[src/rtl/vram_ctrl_pkg.sv]
// Shared VRAM geometry, clear value and controller state encoding.
package vram_ctrl_pkg;

    localparam int unsigned VRAM_ADDR_WIDTH = 11;
    localparam int unsigned VRAM_DATA_WIDTH = 2;
    localparam int unsigned VRAM_DEPTH      = 2048;
    localparam logic [VRAM_DATA_WIDTH-1:0] CLS_VAL = VRAM_DATA_WIDTH'(0);

    typedef enum logic {
        ST_IDLE  = 1'b0,
        ST_CLEAR = 1'b1
    } vram_state_t;

endpackage

[src/rtl/vram_ctrl.sv]
// VRAM arbiter: scanout reads, draw-engine read/write and the clear-screen sequencer
// share one dual-port 2048x2 VRAM instantiated outside this block.
module vram_ctrl
    import vram_ctrl_pkg::*;
#(
    parameter int unsigned ADDR_WIDTH = VRAM_ADDR_WIDTH,
    parameter int unsigned DATA_WIDTH = VRAM_DATA_WIDTH,
    parameter logic [DATA_WIDTH-1:0] CLEAR_VAL = DATA_WIDTH'(CLS_VAL)
) (
    input  logic                  clk,
    input  logic                  rst,
    input  logic                  cls_req,
    output logic                  cls_busy,
    output logic                  cls_done,
    input  logic                  scan_req,
    input  logic [ADDR_WIDTH-1:0] scan_addr,
    output logic [DATA_WIDTH-1:0] scan_q,
    output logic                  scan_q_valid,
    input  logic                  draw_req,
    input  logic                  draw_we,
    input  logic [ADDR_WIDTH-1:0] draw_addr,
    input  logic [DATA_WIDTH-1:0] draw_d,
    output logic                  draw_gnt,
    output logic [DATA_WIDTH-1:0] draw_q,
    output logic                  draw_q_valid,
    output logic [ADDR_WIDTH-1:0] mem_raddr,
    input  logic [DATA_WIDTH-1:0] mem_q,
    output logic                  mem_we,
    output logic [ADDR_WIDTH-1:0] mem_waddr,
    output logic [DATA_WIDTH-1:0] mem_d
);

    // One extra bit so termination is a full-count compare, never a wrap to zero.
    localparam int unsigned CNT_W = ADDR_WIDTH + 1;
    localparam logic [CNT_W-1:0] LAST_ADDR = CNT_W'((2 ** ADDR_WIDTH) - 1);

    vram_state_t      state, state_nxt;
    logic [CNT_W-1:0] cnt, cnt_nxt;
    logic             last_write;

    always_ff @(posedge clk) begin
        if (rst) begin
            state        <= ST_IDLE;
            cnt          <= '0;
            cls_done     <= 1'b0;
            scan_q_valid <= 1'b0;
            draw_q_valid <= 1'b0;
        end else begin
            state        <= state_nxt;
            cnt          <= cnt_nxt;
            cls_done     <= last_write;
            scan_q_valid <= scan_req;
            draw_q_valid <= draw_gnt & ~draw_we;
        end
    end

    // Clear owns the write port; draw is granted only when idle and the read port is free.
    always_comb begin
        state_nxt  = state;
        cnt_nxt    = cnt;
        last_write = 1'b0;
        draw_gnt   = 1'b0;
        mem_we     = 1'b0;
        mem_waddr  = draw_addr;
        mem_d      = draw_d;
        case (state)
            ST_IDLE: begin
                draw_gnt = draw_req & (draw_we | ~scan_req);
                mem_we   = draw_gnt & draw_we;
                if (cls_req) begin
                    state_nxt = ST_CLEAR;
                    cnt_nxt   = '0;
                end
            end
            ST_CLEAR: begin
                // Reset aborts the sequence in the very cycle it is asserted.
                mem_we    = ~rst;
                mem_waddr = cnt[ADDR_WIDTH-1:0];
                mem_d     = CLEAR_VAL;
                cnt_nxt   = cnt + CNT_W'(1);
                if (cnt == LAST_ADDR) begin
                    state_nxt  = ST_IDLE;
                    last_write = 1'b1;
                end
            end
            default: state_nxt = ST_IDLE;
        endcase
    end

    assign cls_busy  = (state == ST_CLEAR);
    assign mem_raddr = scan_req ? scan_addr : draw_addr;
    assign scan_q    = mem_q;
    assign draw_q    = mem_q;

endmodule

[config.mk]
export PLATFORM = asap7
export DESIGN_NAME = vram_ctrl
export DESIGN_NICKNAME = d
export VERILOG_FILES = /design/src/rtl/vram_ctrl_pkg.sv /design/src/rtl/vram_ctrl.sv
export SDC_FILE = /design/constraint.sdc
export NUM_CORES = 1
export LEC_CHECK = 0
export ABC_AREA = 1
export BUFFER_PORTS_ARGS = -buffer_cell BUFx2_ASAP7_75t_R
export CORE_ASPECT_RATIO = 0.75
export CORE_UTILIZATION = 31
export CORNER = BC
export CTS_BUF_LIST = BUFx4_ASAP7_75t_R
export CTS_CLUSTER_DIAMETER = 15
export DETAILED_ROUTE_END_ITERATION = 6
export PLACE_DENSITY = 0.66
export SLEW_MARGIN = 20
export SYNTH_ARGS = -nofsm -noshare
export SYNTH_HDL_FRONTEND = slang
export SYNTH_SLANG_ARGS = --single-unit
[constraint.sdc]
# times in ps, capacitances in fF
create_clock -name clk -period 250 [get_ports clk]
set_input_delay 25 -clock clk [delete_from_list [all_inputs] [get_ports clk]]
set_output_delay 25 -clock clk [all_outputs]
set_load 5 [all_outputs]
==> key figures, run 1 <==
Timing
  – Fmax: 4980 MHz
  – Final Setup Violations: 0
  – RSZ-0062 raised after global routing: no
  – Slew @ Worst Pin: around 80 ps
  – Crit path time final: 201 ps
  – Layout Skew: roughly 2.1 ps
  – Post-route worst setup slack: 49.3 ps
  – Fin crit share: 0.803
  – Final hold vios: 0
  – Setup TNS: 0 ps
  – Worst rel slew slack: 0.749
  – Max-slew violation count: 0

Critical path
  – Crit Reg-Reg Endpoint: cnt[5]
  – Reg-to-reg startpoint: cls_busy
  – Crit path max-delay cell type: DFFHQNx1
  – Critical path's largest stage delay: 56 ps
  – CP arrival: roughly 180 ps
  – FF-to-FF path depth: 4
  – Cell Chain, Critical Path: BUFx3 -> NOR2x1 -> AO21x1 -> BUFx2
  – Startpoint types: flop
  – Crit path max fanout: 15
  – Critical Path Sink Type: primary output
  – Crit path required time: roughly 230 ps
  – Reg2reg setup slack: between 90 and 100 ps
  – Worst path buffer plus inverter count: 2
  – CP delay by family, top: flip-flops
  – Crit Path Class: flop to primary output

Logic synthesis
  – Average size of a mapped cell: around 0.11 sq um
  – Syn Inst Count: 157
  – Synthesized flop and latch total: 16
  – Synth cell types: 23
  – Yosys top cell by area: DFFHQNx1
  – Synth warnings: 1
  – Largest cells by area after synthesis: DFFHQNx1 (26%), AO21x1 (12%), NOR2x1 (10%), AND2x2 (9.7%), NOR2x2 (7.3%)
  – Syn Std Cell Area: 18.0 sq um
  – Register area share after synthesis: 0.259
  – Net Count, Synth: approximately 190
  – Top-area cell type share of the netlist area: 0.259

Drt
  – Residual DRC count: 0
  – Vias per cell: 5.49
  – Via count: 1,417
  – DR WL/cell: between 1 and 1.5 um
  – Post-route ant nets: 0
  – Final wirelength: 375 um
  – Initial DRT Pass Iterations: 2
  – Starting DRT DRC Count: 9

Outcome
  – Status: complete, no violations

Placed design
  – DP HPWL: 329 um
  – IO buf count: between 50 and 60
  – Routability cong.: 0.541
  – Pre-CTS WS: 90.2 ps

Finish
  – Share of cells above drive strength 1: 0.548
  – Nets: around 240
  – Total area of sequential cells: between 4 and 5 sq um
  – Post-Route Utilization: 0.409
  – Area delta synth->final: 28.8%
  – Antenna diode count: 0
  – Multi-input gate area: about 12 sq um
  – Filler Cells Inserted: 298

Min path
  – Hold worst-path end: scan_q_valid
  – Worst Hold Class: input port to flop
  – Hold Crit Start: rst
  – Hold path depth: 2

Die
  – Die H: 8.60 um
  – Initial Utilization: 0.318
  – Top Ports: 66
  – Die X: 10.8 um
  – Die ar.: 92.9 sq um
  – Core Region: 56.7 sq um
  – Row count: 24

Clock tree
  – Post-CTS setup buffers: 0
  – Total CTS buffers: 3
  – Worst-Skew Late Latency: 39 ps
  – Worst-path clk slew: 16 ps
  – CTS sink cnt: 16
  – Clk Tree Root Cell: BUFx4
  – H-Tree Depth: 1
  – Clock Path Buffers: 2
  – Post-CTS Resized: 0
  – Cts-stage hold buffer count: 0
  – CTS tree: built

Power
  – Leak pwr: 13.5 nW
  – Max rail drop VDD: 2.35 mV
  – Power Density: about 11,000 nW/um^2

Global route
  – GRT overflow: 0
  – Largest net degree at the start of global routing: 16
  – Gr usage total: 0.0523
  – Global-route wire length before repair: 621 um
  – Vias in the first global route: between 1,000 and 1,500

Flow run
  – Max-cap viol count: 0
-- state kept, by name, summed over array words and instances (netlist names) --
register / flops
cnt: 12
cls_busy: 1
cls_done: 1
draw_q_valid: 1
scan_q_valid: 1
-- worst max-delay path by stage --
stage	start	endpoint	slack (ps)	cells after the start
after floorplan	cls_busy	mem_waddr[4]	102	4
after global placement	scan_req	draw_gnt	91	4
after detailed placement	cls_busy	mem_waddr[0]	90	4
after CTS	cls_busy	mem_waddr[0]	48	4
after global routing	cls_busy	mem_waddr[0]	42	4
final	cls_busy	mem_waddr[0]	49	4
-- worst register-to-register path, stage delays in order, from the launching register on --
cell and delay, ps:
DFFHQNx1 54, BUFx3 32, OR2x2 27, NOR2x1 12
OA21x2 19
-- final cells by class --
type                       instances  area share
clock inverter                     1     0.00251
sequential                        16       0.201
inverter                          17      0.0333
timing repair buffer              61       0.193
tap                               48      0.0603
clock buffer                       3      0.0132
multi-input combinational        112       0.497
-- layer usage --
layer | wire length, um | GRT usage | up-vias
M7 | 0 | 0 | -
M6 | 0 | 0.000747 | 0
M5 | 30 | 0.0233 | 3
M4 | 47 | 0.0284 | 43
M3 | 147 | 0.0889 | 96
M2 | 149 | 0.117 | 677
M1 | - | - | 598
-- where the power goes --
group | internal [mW] | leakage [nW] | switching (mW) | total (mW)
clock | 0.0301 | 0.261 | 0.0329 | 0.0630
sequential | 0.0980 | 2.62 | 0.00220 | 0.100
combinational | 0.0357 | 10.6 | 0.0466 | 0.0823
total | 0.164 | 13.5 | 0.0817 | 0.245
-- synthesized netlist by cell type (all sizes together) --
| cell | count |
|---|---|
| OAI21 | 4 |
| AO21 | 25 |
| NOR3 | 2 |
| BUF | 12 |
| NAND2 | 9 |
| NAND3 | 2 |
| AOI21 | 2 |
| NOR2 | 30 |
| OR2 | 1 |
| OA211 | 3 |
| INV | 17 |
| AND2 | 21 |
| XOR2 | 1 |
| DFFHQN | 16 |
| AND3 | 6 |
| OA21 | 6 |
-- stage by stage --
stage	hold WS [ps]	power [mW]	cells	instance area (sq um)
CTS	1.17	0.249	258	23.2
global placement	43.2	0.187	254	22.8
finish	0.468	0.245	258	23.2
global route	0.0104	0.254	258	23.2
detailed placement	43.3	0.187	254	22.8
floorplan	21.4	0.163	157	18.0
-- cell families (layout without fill, tap and decap cells) --
| logic type | count (synthesis) | count (layout) | synth area share |
|---|---|---|---|
| AND/OR/NAND/NOR | 71 | 71 | 0.417 |
| AO/OA/AOI/OAI | 40 | 40 | 0.214 |
| buffers and inverters | 29 | 82 | 0.101 |
| flip-flops | 16 | 16 | 0.259 |
| XOR/XNOR | 1 | 1 | 0.00891 |
-- cell usage in the layout (no fill, tap or decap), drive strengths merged --
cell	instances
DFFHQN	16
NAND3	2
BUF	64
AND2	21
AOI21	2
XOR2	1
NOR3	2
OA21	6
NAND2	9
OAI21	4
OR2	1
AND3	6
INV	18
AO21	25
NOR2	30
OA211	3
Note: power is estimated with default switching activity, not from simulation.
==> run 2: changes to the inputs <==
Settings changed: ABC_AREA 1 to 0.
Clock period 250 ps to 194 ps, I/O delays scaled along.
==> run 2 against run 1 <==
  * Register-to-register slack got worse by 74 ps
  * Hold slack better by 1.8 ps
  * Largest power group unchanged
  * Final cell count did not move
  * Combinational power grew 35%
  * Via count up 4.9%
  * Clock power rose by 20%
  * Flip-flop and latch count unchanged
  * Die area is 2.8% lower
  * Global-route usage grew 0.083 points
  * Setup slack lost 42 ps
==> key figures, run 2 <==
Logic synthesis
  – Net Count, Synth: approximately 190
  – Syn Std Cell Area: 17.4 sq um
  – Commonest cells post-synth: AND2x2 (26), AO21x1 (24), INVx1 (19)
  – Top-area cell type share of the netlist area: 0.268
  – Average size of a mapped cell: 0.112 sq um
  – Register area share after synthesis: 0.268
  – Ys async rst share: 0
  – Synth warnings: 1
  – Main flop type after synthesis: DFFHQNx1
  – Synthesized flop and latch total: 16
  – Largest cells by area after synthesis: DFFHQNx1 (27%), AND2x2 (13%), AO21x1 (12%), NOR3x1 (5.5%), OR3x1 (5.0%)
  – Synth cell types: 24
  – Syn Inst Count: 155
  – Yosys top cell by area: DFFHQNx1
  – Most frequent cell after synthesis: AND2x2

Finish
  – Max reg flops: 12
  – Filler Cells Inserted: a little under 300
  – Antenna diode count: 0
  – Nets: 246
  – Design area: 23.0 sq um
  – Commonest cells after routing, fill and taps aside: BUFx2 (60), AND2x2 (26), AO21x1 (24)
  – Commonest non-fill, non-tap cell in the layout: BUFx2
  – Reg with most FFs: cnt
  – Share of cells above drive strength 1: 0.500
  – Area delta synth->final: 32.3%

Power
  – Leak pwr: 14.0 nW
  – Total Power: 0.314 mW
  – Power Density: 13,700 nW/um^2
  – Max rail drop VDD: slightly below 4 mV

Timing
  – Fin crit share: 0.965
  – Fmax: 5340 MHz
  – Crit path time final: approximately 190 ps
  – Worst rel slew slack: 0.800
  – RSZ-0062 raised after global routing: no
  – Slew @ Worst Pin: roughly 64 ps
  – Final Setup Violations: 0
  – Setup TNS: 0 ps
  – Max-slew violation count: 0
  – Final hold vios: 0
  – Hold slack: ~2.3 ps
  – Post-route worst setup slack: a little under 7 ps
  – Layout Skew: approximately 1.4 ps

Clock tree
  – H-Tree Depth: 1
  – Worst-Skew Late Latency: 37 ps
  – Clk Tree Root Cell: BUFx4
  – Post-CTS setup buffers: 0
  – CTS sink cnt: 16
  – Worst-path clk slew: 14 ps
  – Total CTS buffers: 3
  – Clock Path Buffers: 2
  – CTS tree: built

Drt
  – Initial DRT Pass Iterations: 2
  – Post-route ant nets: 0
  – Final wirelength: between 300 and 400 um
  – Via count: 1,487
  – Starting DRT DRC Count: 47
  – DR WL/cell: 1.49 um
  – Residual DRC count: 0
  – Vias per cell: a little under 6

Global route
  – Vias in the first global route: 1,436
  – GRT overflow: 0
  – Gr usage total: 0.0531
  – Largest net degree at the start of global routing: 28
  – Global-route wire length before repair: 616 um

Critical path
  – Startpoint types: flop
  – Crit path required time: 175 ps
  – Critical Path Sink Type: primary output
  – CP arrival: 168 ps
  – Crit path max fanout: 27
  – Crit Path Class: flop to primary output

Die
  – Die ar.: 90.3 sq um
  – Top Ports: 66
  – Die X: 10.6 um
  – Die H: 8.48 um
  – Initial Utilization: 0.326
  – Row count: 23
  – Core Region: between 50 and 60 sq um

Min path
  – Worst Hold Class: input port to flop

Flow run
  – Max-cap viol count: 0

Outcome
  – Status: complete, no violations

Placed design
  – Placed cell area: 22.6 sq um
  – Pre-CTS WS: between 20 and 30 ps
  – Routability cong.: 0.526
  – DP HPWL: 332 um
  – IO buf count: 59
run 2: logic make-up after synthesis:
logic type | Yosys count | share of synthesized area
and+or+nand+nor | 60 | 0.341
AOI/OAI and AO/OA | 44 | 0.267
buffers and inverters | 35 | 0.124
DFF | 16 | 0.268
run 2: critical path, stage by stage, from the launching register on:
cell and delay (ps):
DFFHQNx1 42, BUFx6f 24, INVx2 20, AO21x1 21, BUFx2 19
run 2: power breakdown:
part / internal, mW / leakage (nW) / switching, mW / total (mW)
sequential: 0.126 / 2.62 / 0.00111 / 0.127
combinational: 0.0500 / 11.2 / 0.0612 / 0.111
clock: 0.0372 / 0.228 / 0.0381 / 0.0753
total: 0.214 / 14.0 / 0.100 / 0.314
run 2: path summary, 6_finish.rpt:
check                              start            to  slack [ps]  cells past startpoint
worst max register to register    cnt[3]        cnt[6]          26                      4
worst max-delay path            cls_busy        mem_we           7                      4
worst min-delay path             draw_we  draw_q_valid           2                      3
worst min register to register   cnt[11]      cls_busy          43                      1
run 2: final cells by class:
type                       instances  area, sq um  share of cell area
tap                               46         1.34              0.0583
multi-input combinational        104         10.6               0.459
timing repair buffer              69         5.22               0.227
clock buffer                       3        0.306              0.0133
sequential                        16         4.67               0.203
inverter                          20        0.904              0.0393
run 2: metrics by stage:
step	std cells	utilization
floorplan	155	-
global placement	254	0.424
detailed placement	254	0.424
CTS	258	0.431
global route	258	0.431
finish	258	0.431
run 2: timing repair:
| action | CTS | global route |
|---|---|---|
| hold buffers | 1 | 0 |
| gates resized for setup | 1 | 0 |
| endpoints found under the setup margin | 10 | 0 |
| hold endpoints to repair | 1 | 0 |
run 2: routing by layer:
metal	wire (um)	GRT usage
M2	161	0.118
M3	149	0.0958
M4	45	0.0326
M5	28	0.0132
M6	0	0
M7	0	0
==> run 3: changes to the inputs <==
Settings changed: PLACE_DENSITY 0.66 to 0.6.
==> run 3 against run 2 <==
  * Sequential power about the same
  * Combinational power about the same
  * Hold slack got worse by 0.14 ps
  * Wire length increased by 4.7%
  * Core utilization is 0.30 points lower
  * Die area is the same
  * Power rose by 1.8%
  * Clock power is 7.7% higher
  * Final cell count fell by 0.39%
  * Flip-flop and latch count did not move
  * Global-route usage is 0.23 points higher
  * Critical endpoint is now mem_waddr[7]
==> key figures, run 3 (same netlist as run 2, synthesis figures left out) <==
Outcome
  – Status: complete, no violations

Timing
  – Layout Skew: approximately 1.8 ps
  – Final hold vios: 0
  – Fin crit share: 0.965
  – Crit path time final: 187 ps
  – Setup TNS: 0 ps
  – Worst rel slew slack: 0.797
  – Fmax: roughly 5300 MHz
  – Final Setup Violations: 0
  – Max-slew violation count: 0
  – Slew @ Worst Pin: 64.8 ps
  – RSZ-0062 raised after global routing: no

Critical path
  – WP depth: 4
  – Reg-to-reg startpoint: cnt[4]
  – Crit Path Class: flop to primary output
  – Crit Reg-Reg Endpoint: cls_busy
  – FF-to-FF path depth: 4
  – Crit path required time: 175 ps
  – Reg2reg setup slack: 39 ps
  – Crit path max-delay cell type: DFFHQNx1
  – Worst Setup SP: cls_busy
  – CP arrival: 168 ps
  – Crit path max fanout: 17
  – Startpoint types: flop
  – Critical Path Sink Type: primary output
  – Critical path's largest stage delay: around 46 ps
  – Critical Path End: mem_waddr[7]
  – Cell Chain, Critical Path: BUFx4f -> AND2x2 -> AO21x1 -> BUFx2
  – Worst path buffer plus inverter count: 2
  – CP delay by family, top: buffers and inverters

Finish
  – Area delta synth->final: 31.4%
  – Filler Cells Inserted: 279
  – Commonest cells after routing, fill and taps aside: BUFx2 (60), AND2x2 (26), AO21x1 (24)
  – Non-Filler Instances: about 260
  – Share of cells above drive strength 1: 0.493
  – Max reg flops: 12
  – Nets: about 240
  – Design area: 22.8 sq um
  – Reg with most FFs: cnt
  – Commonest non-fill, non-tap cell in the layout: BUFx2
  – Antenna diode count: 0

Clock tree
  – Post-CTS setup buffers: 0
  – Worst-path clk slew: 15 ps
  – Worst-Skew Late Latency: about 38 ps
  – Clk Tree Root Cell: BUFx4
  – CTS tree: built
  – H-Tree Depth: 1
  – Clock Path Buffers: 2
  – CTS sink cnt: 16
  – Total CTS buffers: 3

Global route
  – Largest net degree at the start of global routing: 18
  – Global-route wire length before repair: roughly 640 um
  – M3 GRT Util: 0.0976
  – M2 Use GR: 0.124
  – M4 track demand over resource: 0.0313
  – GRT overflow: 0
  – Gr usage total: 0.0554
  – GR peak layer: M2
  – Vias in the first global route: 1,434

Die
  – Die X: 10.6 um
  – Initial Utilization: 0.326
  – Top Ports: 66
  – Row count: 23
  – Core Region: approximately 53 sq um
  – Die H: between 8 and 9 um
  – Die ar.: roughly 90 sq um

Placed design
  – Routability cong.: 0.530
  – DP HPWL: 334 um
  – Placed cell area: roughly 22 sq um
  – Cell count after placement: 252
  – IO buf count: 59

Drt
  – Final wirelength: 402 um
  – Starting DRT DRC Count: 13
  – Residual DRC count: 0
  – DR WL/cell: about 1.6 um
  – Via count: 1,547
  – Initial DRT Pass Iterations: 3
  – Vias per cell: 6.02
  – Post-route ant nets: 0

Power
  – Max rail drop VDD: 5.28 mV
  – Leak pwr: 13.6 nW
  – Power Density: 14,000 nW/um^2
  – Total Power: 0.320 mW

Flow run
  – Max-cap viol count: 0

Min path
  – Worst Hold Class: input port to flop
-- run 3: worst min-delay path, stage by stage --
cell	delay (ps)
BUFx2	12
INVx1	5
AND5x1	15
-- run 3: area by class of cell --
class,instances,area [sq um],area share
clock inverter,1,0.0583,0.00255
tap,46,1.34,0.0587
multi-input combinational,104,10.6,0.462
sequential,16,4.67,0.204
clock buffer,3,0.306,0.0134
timing repair buffer,67,5.02,0.220
inverter,20,0.889,0.0390
-- run 3: how the worst min path moves through the flow --
stage          cells after the start  startpoint      endpoint  slack [ps]
6_report                           3     draw_we  draw_q_valid           2
5_1_grt                            3     draw_we  draw_q_valid           2
4_1_cts                            3     draw_we  draw_q_valid           2
3_5_place_dp                       0    mem_q[0]     draw_q[0]          39
3_3_place_gp                       0    mem_q[0]     draw_q[0]          39
2_1_floorplan                      1    draw_req  draw_q_valid          25
-- run 3: report_power, final --
group	total (mW)	internal, mW	switching [mW]
clock network	0.0811	0.0388	0.0423
logic	0.111	0.0499	0.0607
registers	0.128	0.126	0.00176
total	0.320	0.215	0.105
-- run 3: what timing repair did --
item                                   in CTS  in global routing
gates resized for setup                     0                  1
endpoints found under the hold margin       1                  0
hold buffers                                1                  0
setup endpoints to repair                   0                  1
-- run 3: routing by layer --
metal,vias up,share of wire,routed length [um]
M1,636,-,-
M6,0,0,0
M2,758,0.39,157
M3,105,0.39,155
M7,-,0,0
M5,0,0.10,41
M4,48,0.12,48
-- run 3: metrics by stage --
| step | utilization | hold WS (ps) | setup slack, ps |
|---|---|---|---|
| CTS | 0.428 | 1.72 | 4.67 |
| finish | 0.428 | 2.18 | 6.79 |
| floorplan | - | 25.1 | 34.3 |
| detailed placement | 0.419 | 39.0 | 32.2 |
| global route | 0.428 | 1.52 | 3.42 |
| global placement | 0.419 | 39.0 | 33.4 |
